File: src/rtl/mem_arb_pkg.sv
// Shared definitions for the two-requester memory arbiter: FSM encoding,
// region bits of the memory address and the default read latency.
package mem_arb_pkg;

  typedef enum logic [1:0] {
    ST_IDLE  = 2'd0,
    ST_ISSUE = 2'd1,
    ST_WAIT  = 2'd2,
    ST_RESP  = 2'd3
  } arb_state_e;

  localparam logic REGION_INSTR = 1'b0;
  localparam logic REGION_DATA  = 1'b1;

  localparam int MEM_LAT_DEFAULT = 2;
  localparam int LAT_CNT_W       = 4;

endpackage

File: src/rtl/mem_lat_counter.sv
// Loadable down-counter with a zero flag; tracks outstanding memory read latency.
module mem_lat_counter #(
  parameter int W = 4
) (
  input  logic         clk_i,
  input  logic         rst_n_i,
  input  logic         load_i,
  input  logic [W-1:0] load_val_i,
  input  logic         dec_i,
  output logic         zero_o
);

  logic [W-1:0] cnt_q;
  logic [W-1:0] cnt_d;

  always_comb begin
    cnt_d = cnt_q;
    if (load_i) begin
      cnt_d = load_val_i;
    end else if (dec_i && (cnt_q != '0)) begin
      cnt_d = cnt_q - 1'b1;
    end
  end

  always_ff @(posedge clk_i or negedge rst_n_i) begin
    if (!rst_n_i) begin
      cnt_q <= '0;
    end else begin
      cnt_q <= cnt_d;
    end
  end

  assign zero_o = (cnt_q == '0);

endmodule

File: src/rtl/mem_arbiter.sv
// Arbitrates an I-cache and a D-cache onto one memory port; ack MEM_LAT+2 cycles after acceptance.
// Data wins ties by default; define MEM_ARB_RR_EN for round-robin on ties.
module mem_arbiter
  import mem_arb_pkg::*;
#(
  parameter int MEM_LAT = MEM_LAT_DEFAULT,
  parameter int A_WIDTH = 8
) (
  input  logic               g_clk,
  input  logic               g_clr,
  input  logic               i_req,
  input  logic [A_WIDTH-1:0] i_addr,
  output logic               i_ack,
  output logic [15:0]        i_rdata,
  input  logic               d_req,
  input  logic               d_we,
  input  logic [A_WIDTH-1:0] d_addr,
  input  logic [7:0]         d_wdata,
  output logic               d_ack,
  output logic [7:0]         d_rdata,
  output logic               mem_en,
  output logic               mem_we,
  output logic [A_WIDTH:0]   mem_addr,
  output logic [15:0]        mem_wdata,
  input  logic [15:0]        mem_rdata,
  output logic               busy
);

  localparam logic [LAT_CNT_W-1:0] LAT_LOAD = LAT_CNT_W'(MEM_LAT - 1);

  arb_state_e       state_q, state_d;
  logic             grant_q, grant_d;
  logic             wr_q, wr_d;
  logic             mem_en_q, mem_en_d;
  logic             mem_we_q, mem_we_d;
  logic [A_WIDTH:0] mem_addr_q, mem_addr_d;
  logic [15:0]      mem_wdata_q, mem_wdata_d;
  logic [15:0]      rdata_q, rdata_d;
  logic             i_ack_q, i_ack_d;
  logic             d_ack_q, d_ack_d;
  logic             cnt_load, cnt_dec, cnt_zero;
  logic             pick_data;
  logic             accept;

  // The ack cycle still sees the finished request's req high, so it is not a new request.
  assign accept = (state_q == ST_IDLE) && (i_req || d_req) && !(i_ack_q || d_ack_q);

`ifdef MEM_ARB_RR_EN
  logic last_q;

  assign pick_data = d_req && (!i_req || (last_q == REGION_INSTR));

  always_ff @(posedge g_clk or negedge g_clr) begin
    if (!g_clr) begin
      last_q <= REGION_DATA;
    end else if (accept) begin
      last_q <= pick_data;
    end
  end
`else
  assign pick_data = d_req;
`endif

  mem_lat_counter #(
    .W(LAT_CNT_W)
  ) u_lat_cnt (
    .clk_i      (g_clk),
    .rst_n_i    (g_clr),
    .load_i     (cnt_load),
    .load_val_i (LAT_LOAD),
    .dec_i      (cnt_dec),
    .zero_o     (cnt_zero)
  );

  always_comb begin
    state_d     = state_q;
    grant_d     = grant_q;
    wr_d        = wr_q;
    mem_en_d    = 1'b0;
    mem_we_d    = 1'b0;
    mem_addr_d  = mem_addr_q;
    mem_wdata_d = mem_wdata_q;
    rdata_d     = rdata_q;
    i_ack_d     = 1'b0;
    d_ack_d     = 1'b0;
    cnt_load    = 1'b0;
    cnt_dec     = 1'b0;
    case (state_q)
      ST_IDLE: begin
        if (accept) begin
          state_d  = ST_ISSUE;
          grant_d  = pick_data;
          wr_d     = pick_data && d_we;
          mem_en_d = 1'b1;
          mem_we_d = pick_data && d_we;
          if (pick_data) begin
            mem_addr_d  = {REGION_DATA, d_addr};
            mem_wdata_d = {8'h00, d_wdata};
          end else begin
            mem_addr_d  = {REGION_INSTR, i_addr};
            mem_wdata_d = '0;
          end
        end
      end
      ST_ISSUE: begin
        cnt_load = 1'b1;
        state_d  = ST_WAIT;
      end
      ST_WAIT: begin
        if (cnt_zero) begin
          if (!wr_q) begin
            rdata_d = mem_rdata;
          end
          state_d = ST_RESP;
        end else begin
          cnt_dec = 1'b1;
        end
      end
      ST_RESP: begin
        state_d = ST_IDLE;
        i_ack_d = (grant_q == REGION_INSTR);
        d_ack_d = (grant_q == REGION_DATA);
      end
      default: state_d = ST_IDLE;
    endcase
  end

  always_ff @(posedge g_clk or negedge g_clr) begin
    if (!g_clr) begin
      state_q     <= ST_IDLE;
      grant_q     <= REGION_DATA;
      wr_q        <= 1'b0;
      mem_en_q    <= 1'b0;
      mem_we_q    <= 1'b0;
      mem_addr_q  <= '0;
      mem_wdata_q <= '0;
      rdata_q     <= '0;
      i_ack_q     <= 1'b0;
      d_ack_q     <= 1'b0;
    end else begin
      state_q     <= state_d;
      grant_q     <= grant_d;
      wr_q        <= wr_d;
      mem_en_q    <= mem_en_d;
      mem_we_q    <= mem_we_d;
      mem_addr_q  <= mem_addr_d;
      mem_wdata_q <= mem_wdata_d;
      rdata_q     <= rdata_d;
      i_ack_q     <= i_ack_d;
      d_ack_q     <= d_ack_d;
    end
  end

  assign mem_en    = mem_en_q;
  assign mem_we    = mem_we_q;
  assign mem_addr  = mem_addr_q;
  assign mem_wdata = mem_wdata_q;
  assign i_ack     = i_ack_q;
  assign d_ack     = d_ack_q;
  assign i_rdata   = rdata_q;
  assign d_rdata   = rdata_q[7:0];
  assign busy      = (state_q != ST_IDLE);

endmodule

File: config.mk
export PLATFORM = asap7
export DESIGN_NAME = mem_arbiter
export DESIGN_NICKNAME = d
export VERILOG_FILES = /design/src/rtl/mem_arb_pkg.sv /design/src/rtl/mem_lat_counter.sv /design/src/rtl/mem_arbiter.sv
export SDC_FILE = /design/constraint.sdc
export NUM_CORES = 1
export LEC_CHECK = 0
export ABC_AREA = 1
export ABC_CLOCK_PERIOD_IN_PS = 240
export BUFFER_PORTS_ARGS = -buffer_cell BUFx2_ASAP7_75t_R
export CORE_MARGIN = 2
export CORE_UTILIZATION = 36
export CORNER = TC
export CTS_BUF_LIST = BUFx8_ASAP7_75t_R
export CTS_CLUSTER_SIZE = 12
export DETAILED_ROUTE_END_ITERATION = 16
export PLACE_DENSITY = 0.6
export SYNTH_ARGS = -nofsm -noshare
export SYNTH_HDL_FRONTEND = slang
export SYNTH_SLANG_ARGS = --single-unit
File: constraint.sdc
# times in ps, capacitances in fF
create_clock -name g_clk -period 240 [get_ports g_clk]
set_clock_uncertainty 15 [all_clocks]
set_input_delay 36 -clock g_clk [delete_from_list [all_inputs] [get_ports g_clk]]
set_output_delay 36 -clock g_clk [all_outputs]
set_load 0.5 [all_outputs]
==> results of run 1 <==
## power by group
part | total [mW] | internal [mW] | switching (mW)
registers | 0.403 | 0.347 | 0.0568
logic | 0.680 | 0.308 | 0.372
clock network | 0.165 | 0.0887 | 0.0764
## layer usage
layer	GRT usage, %	vias to the layer above	wire, microns
M4	3.538	38	122
M2	11.33	1331	324
M5	1.133	0	35
M6	0	0	0
M3	8.308	167	334
M1	-	1075	-
M7	0	-	0
## placed cells by master (no fill, tap or decap), types with 4 or more instances in the layout
master / count
AND2x2: 9
AO21x1: 18
BUFx2: 116
BUFx3: 21
BUFx6f: 4
BUFx8: 6
DFFASRHQNx1: 45
INVx1: 52
NAND2x1: 20
NAND2x2: 14
NAND3x1: 17
NOR2x1: 4
NOR2x2: 4
OAI21x1: 38
TIEHIx1: 45
TIELOx1: 8
## kinds of logic after synthesis
family,synth area share (%)
AO/OA/AOI/OAI,16.82
AND/OR/NAND/NOR,23.26
flip-flops,45.14
other,0.2315
XOR/XNOR,0.8488
buffers and inverters,13.70
## worst max-delay path, cell delays in order, from the launching register on
cell and delay [ps]:
DFFASRHQNx1 70, BUFx3 30, NAND2x2 16, BUFx3 22
## registers in the layout (all words and copies together), names as in the netlist
| register | flops |
|---|---|
| grant_q | 1 |
| mem_addr | 9 |
| mem_we | 1 |
| d_ack | 1 |
| state_q | 2 |
| u_lat_cnt.cnt_q | 4 |
| mem_wdata | 8 |
| wr_q | 1 |
| mem_en | 1 |
| i_ack | 1 |
| i_rdata | 16 |
## layout make-up
type                            instances  area [sq um]  share of cell area [%]
Tie cell                               53         2.318                   4.480
Tap cell                               74         2.158                   4.170
Multi-Input combinational cell        134         15.53                   30.01
Timing Repair Buffer                  142         11.08                   21.41
Clock inverter                          2        0.1604                  0.3099
Inverter                               54         2.391                   4.621
Sequential cell                        45         17.06                   32.97
Clock buffer                            6         1.050                   2.029
## through the flow
step	TNS, ps	instance area (sq um)	std cells
4_1_cts	0	50.93	501
6_report	0	51.74	510
2_1_floorplan	-31.13	40.10	312
3_5_place_dp	0	47.97	469
3_3_place_gp	0	47.97	469
5_1_grt	-30.43	51.74	510
## what timing repair did
action	CTS	global route
endpoints found under the setup margin	0	14
setup buffers	0	5
gates resized for setup	0	3
hold buffers	24	3
hold endpoints to repair	34	3
## path summary, 6_finish.rpt
kind,cells past startpoint,from,slack (ps),end
min in group g_clk,3,mem_rdata[9],1,i_rdata[9]$_DFFE_PN0P_
max reg2reg,6,state_q[0]$_DFFE_PN0P_,5,grant_q$_DFFE_PN1P_
max,3,state_q[0]$_DFFE_PN0P_,2,busy
min,3,g_clr,0.1,grant_q$_DFFE_PN1P_
min reg2reg,1,mem_addr[3]$_DFFE_PN0P_,42,mem_addr[3]$_DFFE_PN0P_
max in group asynchronous,4,g_clr,156,mem_wdata[0]$_DFFE_PN0P_
==> impl_metrics.csv, run 1 <==
group,metric,value,unit
synthesis,syn_area_per_cell,0.1448,sq um
route,wirelength,816,microns
synthesis,ys_types,23,
sta,relSlewSlack,66.26,%
worst_setup_path,start_kind,"flop",
cells_and_area,drive_gt1_share,41.97,%
place,gp_congestion,0.5195,
place,port_buffers,90,
sta,rsz0062_at_grt,"yes",
cells_and_area,final_nets,480,
synthesis,yosys_warnings,1,
synthesis,synth.most_common_cell,"INVx1",
floorplanning,rows,37,
global_route,grt.overflow.total,0,
route,wl_per_cell,1.600,microns
cells_and_area,syn2layout_area_growth,36.92,%
synthesis,synth_top_area_cell,"DFFASRHQNx1",
synthesis,synthArstFlopShare,100.0,%
job,maxCapViolCount,0,
cts,clk_latency,48,ps
cells_and_area,fillerInstances,545,
floorplanning,dieArea,202.9,sq um
power_and_ir_drop,vdd_ir_drop_max,7562,uV
floorplanning,io_pins,99,
sta,timing.hold.ws,0.1022,ps
worst_setup_path,critPathKind,"flop to output port",
worst_setup_path,worst_setup_path_end_kind,"output port",
cts,cts_buffers,5,
power_and_ir_drop,leakage,35.08,nW
synthesis,ys.flop_type,"DFFASRHQNx1",
place,pre_cts_ws,2.160,ps
global_route,grt_max_degree,17,
floorplanning,die_x,14.25,microns
outcome,status,"finished clean",
cts,h-tree-depth,2,
cts,cts_sinks,45,
global_route,grt_pass1_wl,1280,microns
cts,root_buffer,"BUFx8",
route,drc,0,
cells_and_area,antenna_cells,0,
sta,finalSetupViolCount,0,
sta,tightestPinTransition,108.0,ps
synthesis,ys_ff_latch,45,
place,dp_hpwl,663,microns
worst_hold_path,hold_class,"input pin to async pin",
synthesis,synth.area.top_cells,"DFFASRHQNx1 45%, OAI21x1 12%, NAND3x1 7.2%",
route,vias,2611,
synthesis,synth_seq_area_share,45.14,%
global_route,track_usage,4.898,%
sta,slew_viol_final,0,
worst_setup_path,cp_data_arrival_time,187,ps
route,final_antenna_net_count,0,
floorplanning,initial_core_util,37.26,%
sta,layout_min_cycle_time,238.4,ps
synthesis,synth_top_area_share,45.14,%
power_and_ir_drop,p_per_area,24130,mW/mm^2
cells_and_area,utilization,51.02,%
floorplanning,core-area,101.4,sq um
route,firstDrtPassIters,3,
worst_setup_path,critPathRequiredTime,189,ps
cts,tritoncts,"built",
global_route,first_global_vias,2427,
cts,cts.path.max_buffers,2,
sta,fmax,4195,MHz
synthesis,syn_area,37.79,sq um
synthesis,syn_inst,261,
synthesis,synth_common_cells,"53 x INVx1, 45 x DFFASRHQNx1, 38 x OAI21x1, 21 x NAND2x1",
sta,setup_slack,1.609,ps
route,vias_per_cell,5.120,
sta,finalHoldViolations,0,
worst_setup_path,crit_fanout,3,
cts,clk_pin_slew,18,ps
sta,period_share,99.33,%
power_and_ir_drop,post-layout-total-power,1.249,mW
route,drt_iter0_drc,71,
floorplanning,fp.dieH,14.25,microns
No activity file was read; power rests on OpenSTA's default activity.
==> run 2, diff against run 1 <==
Settings changed: ABC_AREA 1 to 0, PLACE_DENSITY 0.6 to 0.61.
==> impl_metrics.csv, run 2 <==
group,metric,value,unit
job,maxCapViolCount,0,
route,drc,0,
route,wl_m2,328,microns
worst_setup_path,critPathKind,"flop to output port",
sta,finalSetupViolCount,0,
power_and_ir_drop,vdd_ir_drop_max,5492,uV
cts,clk_latency,48,ps
synthesis,syn_area,33.61,sq um
route,wirelength,833,microns
cells_and_area,mostFrequentLayoutCell,"BUFx2",
synthesis,syn_area_per_cell,0.1418,sq um
global_route,grt.overflow.total,0,
sta,rsz0062_at_grt,"yes",
synthesis,syn_inst,237,
synthesis,ys.flop_type,"DFFASRHQNx1",
cts,root_buffer,"BUFx8",
cts,clk_pin_slew,19,ps
synthesis,synth_top_area_share,50.76,%
place,port_buffers,90,
route,wl_m3,339,microns
place,dp_hpwl,645.1,microns
global_route,grt_pass1_wl,1269,microns
worst_setup_path,regToRegEndpoint,"i_rdata[5]$_DFFE_PN0P_",
global_route,first_global_vias,2434,
cells_and_area,syn2layout_area_growth,33.41,%
place,placed_area,42.97,sq um
worst_setup_path,cp_data_arrival_time,185,ps
sta,timing.hold.ws,1.800,ps
cts,tritoncts,"built",
worst_setup_path,crit_fanout,12,
worst_setup_path,regToRegStartpoint,"u_lat_cnt.cnt_q[2]$_DFFE_PN0P_",
cells_and_area,antenna_cells,0,
worst_setup_path,r2r_cells,3,
synthesis,synthArstFlopShare,100.0,%
floorplanning,initial_core_util,37.21,%
worst_setup_path,path_buf_inv,2,
cells_and_area,fin_area,44.83,sq um
route,wl_per_cell,1.868,microns
floorplanning,rows,35,
worst_setup_path,path_depth,3,
cts,cts_sinks,45,
floorplanning,die_x,13.66,microns
cts,cts_buffers,5,
worst_setup_path,worst_setup_path_end_kind,"output port",
route,drt_iter0_drc,68,
floorplanning,io_pins,99,
cells_and_area,largest_reg_flops,16,
synthesis,synth_seq_area_share,50.76,%
cells_and_area,drive_gt1_share,45.74,%
synthesis,ys_ff_latch,45,
worst_setup_path,path_cells,"BUFx6f -> NAND2x2 -> BUFx2",
sta,tightestPinTransition,100.2,ps
worst_setup_path,cp-startpoint,"state_q[1]$_DFFE_PN0P_",
outcome,status,"finished clean",
route,vias,2563,
power_and_ir_drop,p_per_area,25900,mW/mm^2
sta,finalHoldViolations,0,
route,vias_per_cell,5.747,
sta,slew_viol_final,0,
synthesis,synth_common_cells,"47 x INVx1, 45 x DFFASRHQNx1, 24 x BUFx2, 24 x OA21x2, 18 x AO21x1",
worst_hold_path,hold_class,"input pin to async pin",
route,firstDrtPassIters,2,
cts,cts.path.max_buffers,2,
cells_and_area,layout_common_cells,"94 x BUFx2, 46 x INVx1, 45 x DFFASRHQNx1, 45 x TIEHIx1, 24 x OA21x2",
route,dr_wl_m4,132,microns
synthesis,ys_types,28,
sta,period_share,98.14,%
global_route,track_usage,5.307,%
floorplanning,fp.dieH,13.66,microns
worst_setup_path,slowest_delay,74,ps
sta,fmax,4246,MHz
floorplanning,core-area,90.32,sq um
cells_and_area,final_nets,420,
floorplanning,dieArea,186.6,sq um
route,final_antenna_net_count,0,
synthesis,synth_top_area_cell,"DFFASRHQNx1",
cells_and_area,fillerInstances,517,
synthesis,synth.most_common_cell,"INVx1",
worst_setup_path,start_kind,"flop",
cts,h-tree-depth,2,
cells_and_area,utilization,49.64,%
worst_setup_path,worstSetupEndpoint,"busy",
sta,layout_min_cycle_time,235.5,ps
worst_setup_path,reg2reg_slack,6,ps
worst_setup_path,crit_path_top_delay_cell,"DFFASRHQNx1",
power_and_ir_drop,post-layout-total-power,1.161,mW
place,gp_congestion,0.5439,
worst_setup_path,critPathRequiredTime,189,ps
synthesis,yosys_warnings,1,
synthesis,synth.area.top_cells,"DFFASRHQNx1 51%, OA21x2 7.3%, INVx1 6.1%",
worst_setup_path,crit_family,"flip-flops",
power_and_ir_drop,leakage,30.42,nW
global_route,grt_max_degree,25,
sta,relSlewSlack,68.68,%
## run 2: changes by cell type in the layout (fill, tap and decap cells not counted), moves of 4 or more
cell / delta
NOR2x2: -4
BUFx3: -8
OAI21x1: -37
NAND3x1: -15
INVx1: -6
AO21x2: +10
NOR2x1: -4
OR5x1: +16
NAND2x1: -17
NAND2x2: -11
OR3x1: +4
OA21x2: +24
AND3x1: +9
BUFx2: -22
## run 2: tightest hold or removal path, cell delays in order
cell	delay, ps
BUFx2	13
BUFx2	21
BUFx6f	27
## run 2: cell type report
type	instances	area, sq um	share of cell area, %
Clock buffer	5	0.8748	1.951
Clock inverter	3	0.2624	0.5854
Inverter	47	2.070	4.618
Multi-Input combinational cell	113	11.78	26.28
Sequential cell	45	17.06	38.05
Tap cell	70	2.041	4.553
Tie cell	53	2.318	5.171
Timing Repair Buffer	110	8.427	18.80
## run 2: stage by stage
step | setup slack (ps) | setup TNS, ps | std cells
after floorplan | 5.837 | 0 | 288
after global placement | 3.103 | 0 | 431
after detailed placement | 0.8458 | 0 | 431
after CTS | -2.900 | -2.900 | 443
after global routing | -1.440 | -1.440 | 446
final | 4.467 | 0 | 446
## run 2: routing by layer
metal / part of all wire [%] / vias to the layer above / GRT usage (%)
M3: 41 / 161 / 9.175
M1: - / 990 / -
M6: 0 / 0 / 0
M4: 16 / 36 / 4.179
M2: 39 / 1376 / 11.69
M7: 0 / - / 0
M5: 4.0 / 0 / 1.280
## run 2: where the power goes
part	switching, mW	internal (mW)
Clock	0.0808	0.0776
Combinational	0.285	0.325
Sequential	0.0347	0.358
Total	0.401	0.761
## run 2: worst min-delay path by stage
stage | from | to | depth (start not counted)
after floorplan | g_clr | grant_q$_DFFE_PN1P_ | 0
after global placement | g_clr | mem_wdata[2]$_DFFE_PN0P_ | 1
after detailed placement | g_clr | mem_wdata[2]$_DFFE_PN0P_ | 1
after CTS | g_clr | mem_wdata[7]$_DFFE_PN0P_ | 3
after global routing | g_clr | mem_wdata[6]$_DFFE_PN0P_ | 3
final | g_clr | mem_wdata[0]$_DFFE_PN0P_ | 3
## run 2: timing repair
item / 4_1_cts / 5_1_grt
gates resized for setup: 5 / 0
gates cloned: 1 / 1
endpoints found under the hold margin: 10 / 0
pin swaps: 1 / 1
setup buffers: 0 / 2
setup endpoints to repair: 15 / 1
hold buffers: 3 / 0
## run 2: logic make-up after synthesis
group / count (synthesis) / synth area share, %
flops: 45 / 50.76
compound gates: 56 / 16.44
fa+ha+maj: 1 / 0.3905
simple gates: 54 / 17.14
other cells: 2 / 0.2603
xor+xnor: 1 / 0.4772
buf+inv: 78 / 14.53
==> run 3, diff against run 2 <==
Settings changed: CELL_PAD_IN_SITES_DETAIL_PLACEMENT set to 0, CELL_PAD_IN_SITES_GLOBAL_PLACEMENT set to 1, PLACE_DENSITY 0.61 to 0.77.
==> impl_metrics.csv, run 3 (same netlist as run 2, synthesis figures left out) <==
group,metric,value,unit
power_and_ir_drop,p_per_area,26200,mW/mm^2
job,maxCapViolCount,0,
worst_hold_path,hp-start,"d_wdata[0]",
worst_setup_path,slowest_delay,78,ps
sta,fmax,4167,MHz
cts,clk_pin_slew,20,ps
place,gp_congestion,0.5359,
worst_setup_path,path_cells,"BUFx6f -> NAND2x2 -> BUFx3",
cells_and_area,utilization,50.82,%
cts,cts_sinks,45,
floorplanning,dieArea,186.6,sq um
worst_setup_path,reg2reg_slack,2,ps
sta,tightestPinTransition,64.51,ps
cts,root_buffer,"BUFx8",
floorplanning,initial_core_util,37.21,%
cts,clk_latency,50,ps
route,firstDrtPassIters,2,
route,wl_per_cell,1.921,microns
worst_setup_path,crit_path_top_delay_cell,"DFFASRHQNx1",
power_and_ir_drop,vdd_ir_drop_max,6578,uV
power_and_ir_drop,post-layout-total-power,1.203,mW
sta,relSlewSlack,79.84,%
route,vias_per_cell,5.859,
worst_setup_path,critPathKind,"flop to output port",
cells_and_area,multi_input_comb_area,12.13,sq um
cells_and_area,final_cells,454,
place,port_buffers,90,
global_route,track_usage,5.456,%
cells_and_area,fin_area,45.90,sq um
floorplanning,core-area,90.32,sq um
route,final_antenna_net_count,0,
floorplanning,rows,35,
route,vias,2660,
worst_hold_path,holdPathStages,3,
route,wirelength,872,microns
sta,finalHoldViolations,0,
route,drt_iter0_drc,59,
sta,slew_viol_final,0,
global_route,grt_pass1_wl,1294,microns
global_route,grt.overflow.total,0,
place,dpl.cell_count,435,
cells_and_area,drive_gt1_share,47.14,%
sta,period_share,99.99,%
worst_setup_path,regToRegStartpoint,"state_q[1]$_DFFE_PN0P_",
cells_and_area,layout_common_cells,"95 x BUFx2, 46 x INVx1, 45 x DFFASRHQNx1, 45 x TIEHIx1, 24 x OA21x2",
floorplanning,die_x,13.66,microns
cells_and_area,final_nets,428,
worst_hold_path,hold_class,"input pin to flop",
cts,cts.path.max_buffers,2,
cts,h-tree-depth,2,
cells_and_area,largest_reg_flops,16,
worst_setup_path,regToRegEndpoint,"mem_addr[7]$_DFFE_PN0P_",
place,placed_area,43.38,sq um
outcome,status,"finished clean",
place,dp_hpwl,662.9,microns
cts,cts_buffers,5,
floorplanning,fp.dieH,13.66,microns
cells_and_area,mostFrequentLayoutCell,"BUFx2",
worst_setup_path,critPathRequiredTime,189,ps
global_route,grt_max_degree,23,
sta,layout_min_cycle_time,240.0,ps
cells_and_area,antenna_cells,0,
worst_setup_path,cp_data_arrival_time,189,ps
sta,setup_tns,0,ps
worst_setup_path,start_kind,"flop",
global_route,first_global_vias,2496,
sta,finalSetupViolCount,0,
cells_and_area,fillerInstances,521,
floorplanning,io_pins,99,
worst_setup_path,r2r_cells,4,
cells_and_area,seq_area,17.06,sq um
route,drc,0,
worst_setup_path,crit_fanout,8,
sta,rsz0062_at_grt,"yes",
power_and_ir_drop,leakage,31.64,nW
cells_and_area,syn2layout_area_growth,36.57,%
cts,tritoncts,"built",
worst_setup_path,worst_setup_path_end_kind,"output port",
worst_hold_path,hold_end,"mem_wdata[0]$_DFFE_PN0P_",
run 3: changes by cell type in the layout (fill, tap and decap cells not counted), sizes merged:
cell	change
BUF	+7
AND5	+1
run 3: metal layers:
metal	wire, microns	GRT usage (%)	vias up	share of wire [%]
M6	0	0	0	0
M1	-	-	1010	-
M3	370	9.735	191	42
M5	27	1.059	0	3.1
M4	150	4.395	32	17
M2	322	11.78	1427	37
M7	0	0	-	0
run 3: critical path, delay by kind of cell (launching register included):
kind	cells	cell delay, ps
flip-flops	1	78
AND/OR/NAND/NOR	1	11
buffers and inverters	2	49
run 3: worst max path at each step:
| stage | slack, ps | from | endpoint |
|---|---|---|---|
| after floorplan | 6 | u_lat_cnt.cnt_q[2]$_DFFE_PN0P_ | i_rdata[7]$_DFFE_PN0P_ |
| after global placement | 0.7 | state_q[1]$_DFFE_PN0P_ | mem_addr[1]$_DFFE_PN0P_ |
| after detailed placement | -6 | state_q[1]$_DFFE_PN0P_ | mem_addr[6]$_DFFE_PN0P_ |
| after CTS | -5 | state_q[1]$_DFFE_PN0P_ | busy |
| after global routing | -5 | state_q[1]$_DFFE_PN0P_ | busy |
| final | 0.03 | state_q[1]$_DFFE_PN0P_ | busy |
run 3: area by class of cell:
type,count,share of cell area (%)
Inverter,47,4.511
Timing Repair Buffer,117,19.79
Sequential cell,45,37.17
Clock buffer,5,1.906
Multi-Input combinational cell,114,26.43
Tap cell,70,4.447
Tie cell,53,5.051
Clock inverter,3,0.6989
run 3: stage by stage:
step / hold WS, ps / worst slack, ps
2_1_floorplan: -5.668 / 5.837
3_3_place_gp: 33.57 / 0.7491
3_5_place_dp: 33.58 / -5.821
4_1_cts: 1.832 / -5.438
5_1_grt: 0.9647 / -4.986
6_report: 2.074 / 0.03325
run 3: where the power goes:
part	internal (mW)	switching (mW)
registers	0.357	0.0385
logic	0.345	0.295
clock network	0.0795	0.0868
run 3: timing repair:
action / 4_1_cts / 5_1_grt
cloned: 1 / 2
hold buffers: 5 / 0
endpoints found under the hold margin: 15 / 0
pin swaps: 2 / 3
endpoints found under the setup margin: 20 / 17
resized for setup: 4 / 4
setup buffers: 1 / 2
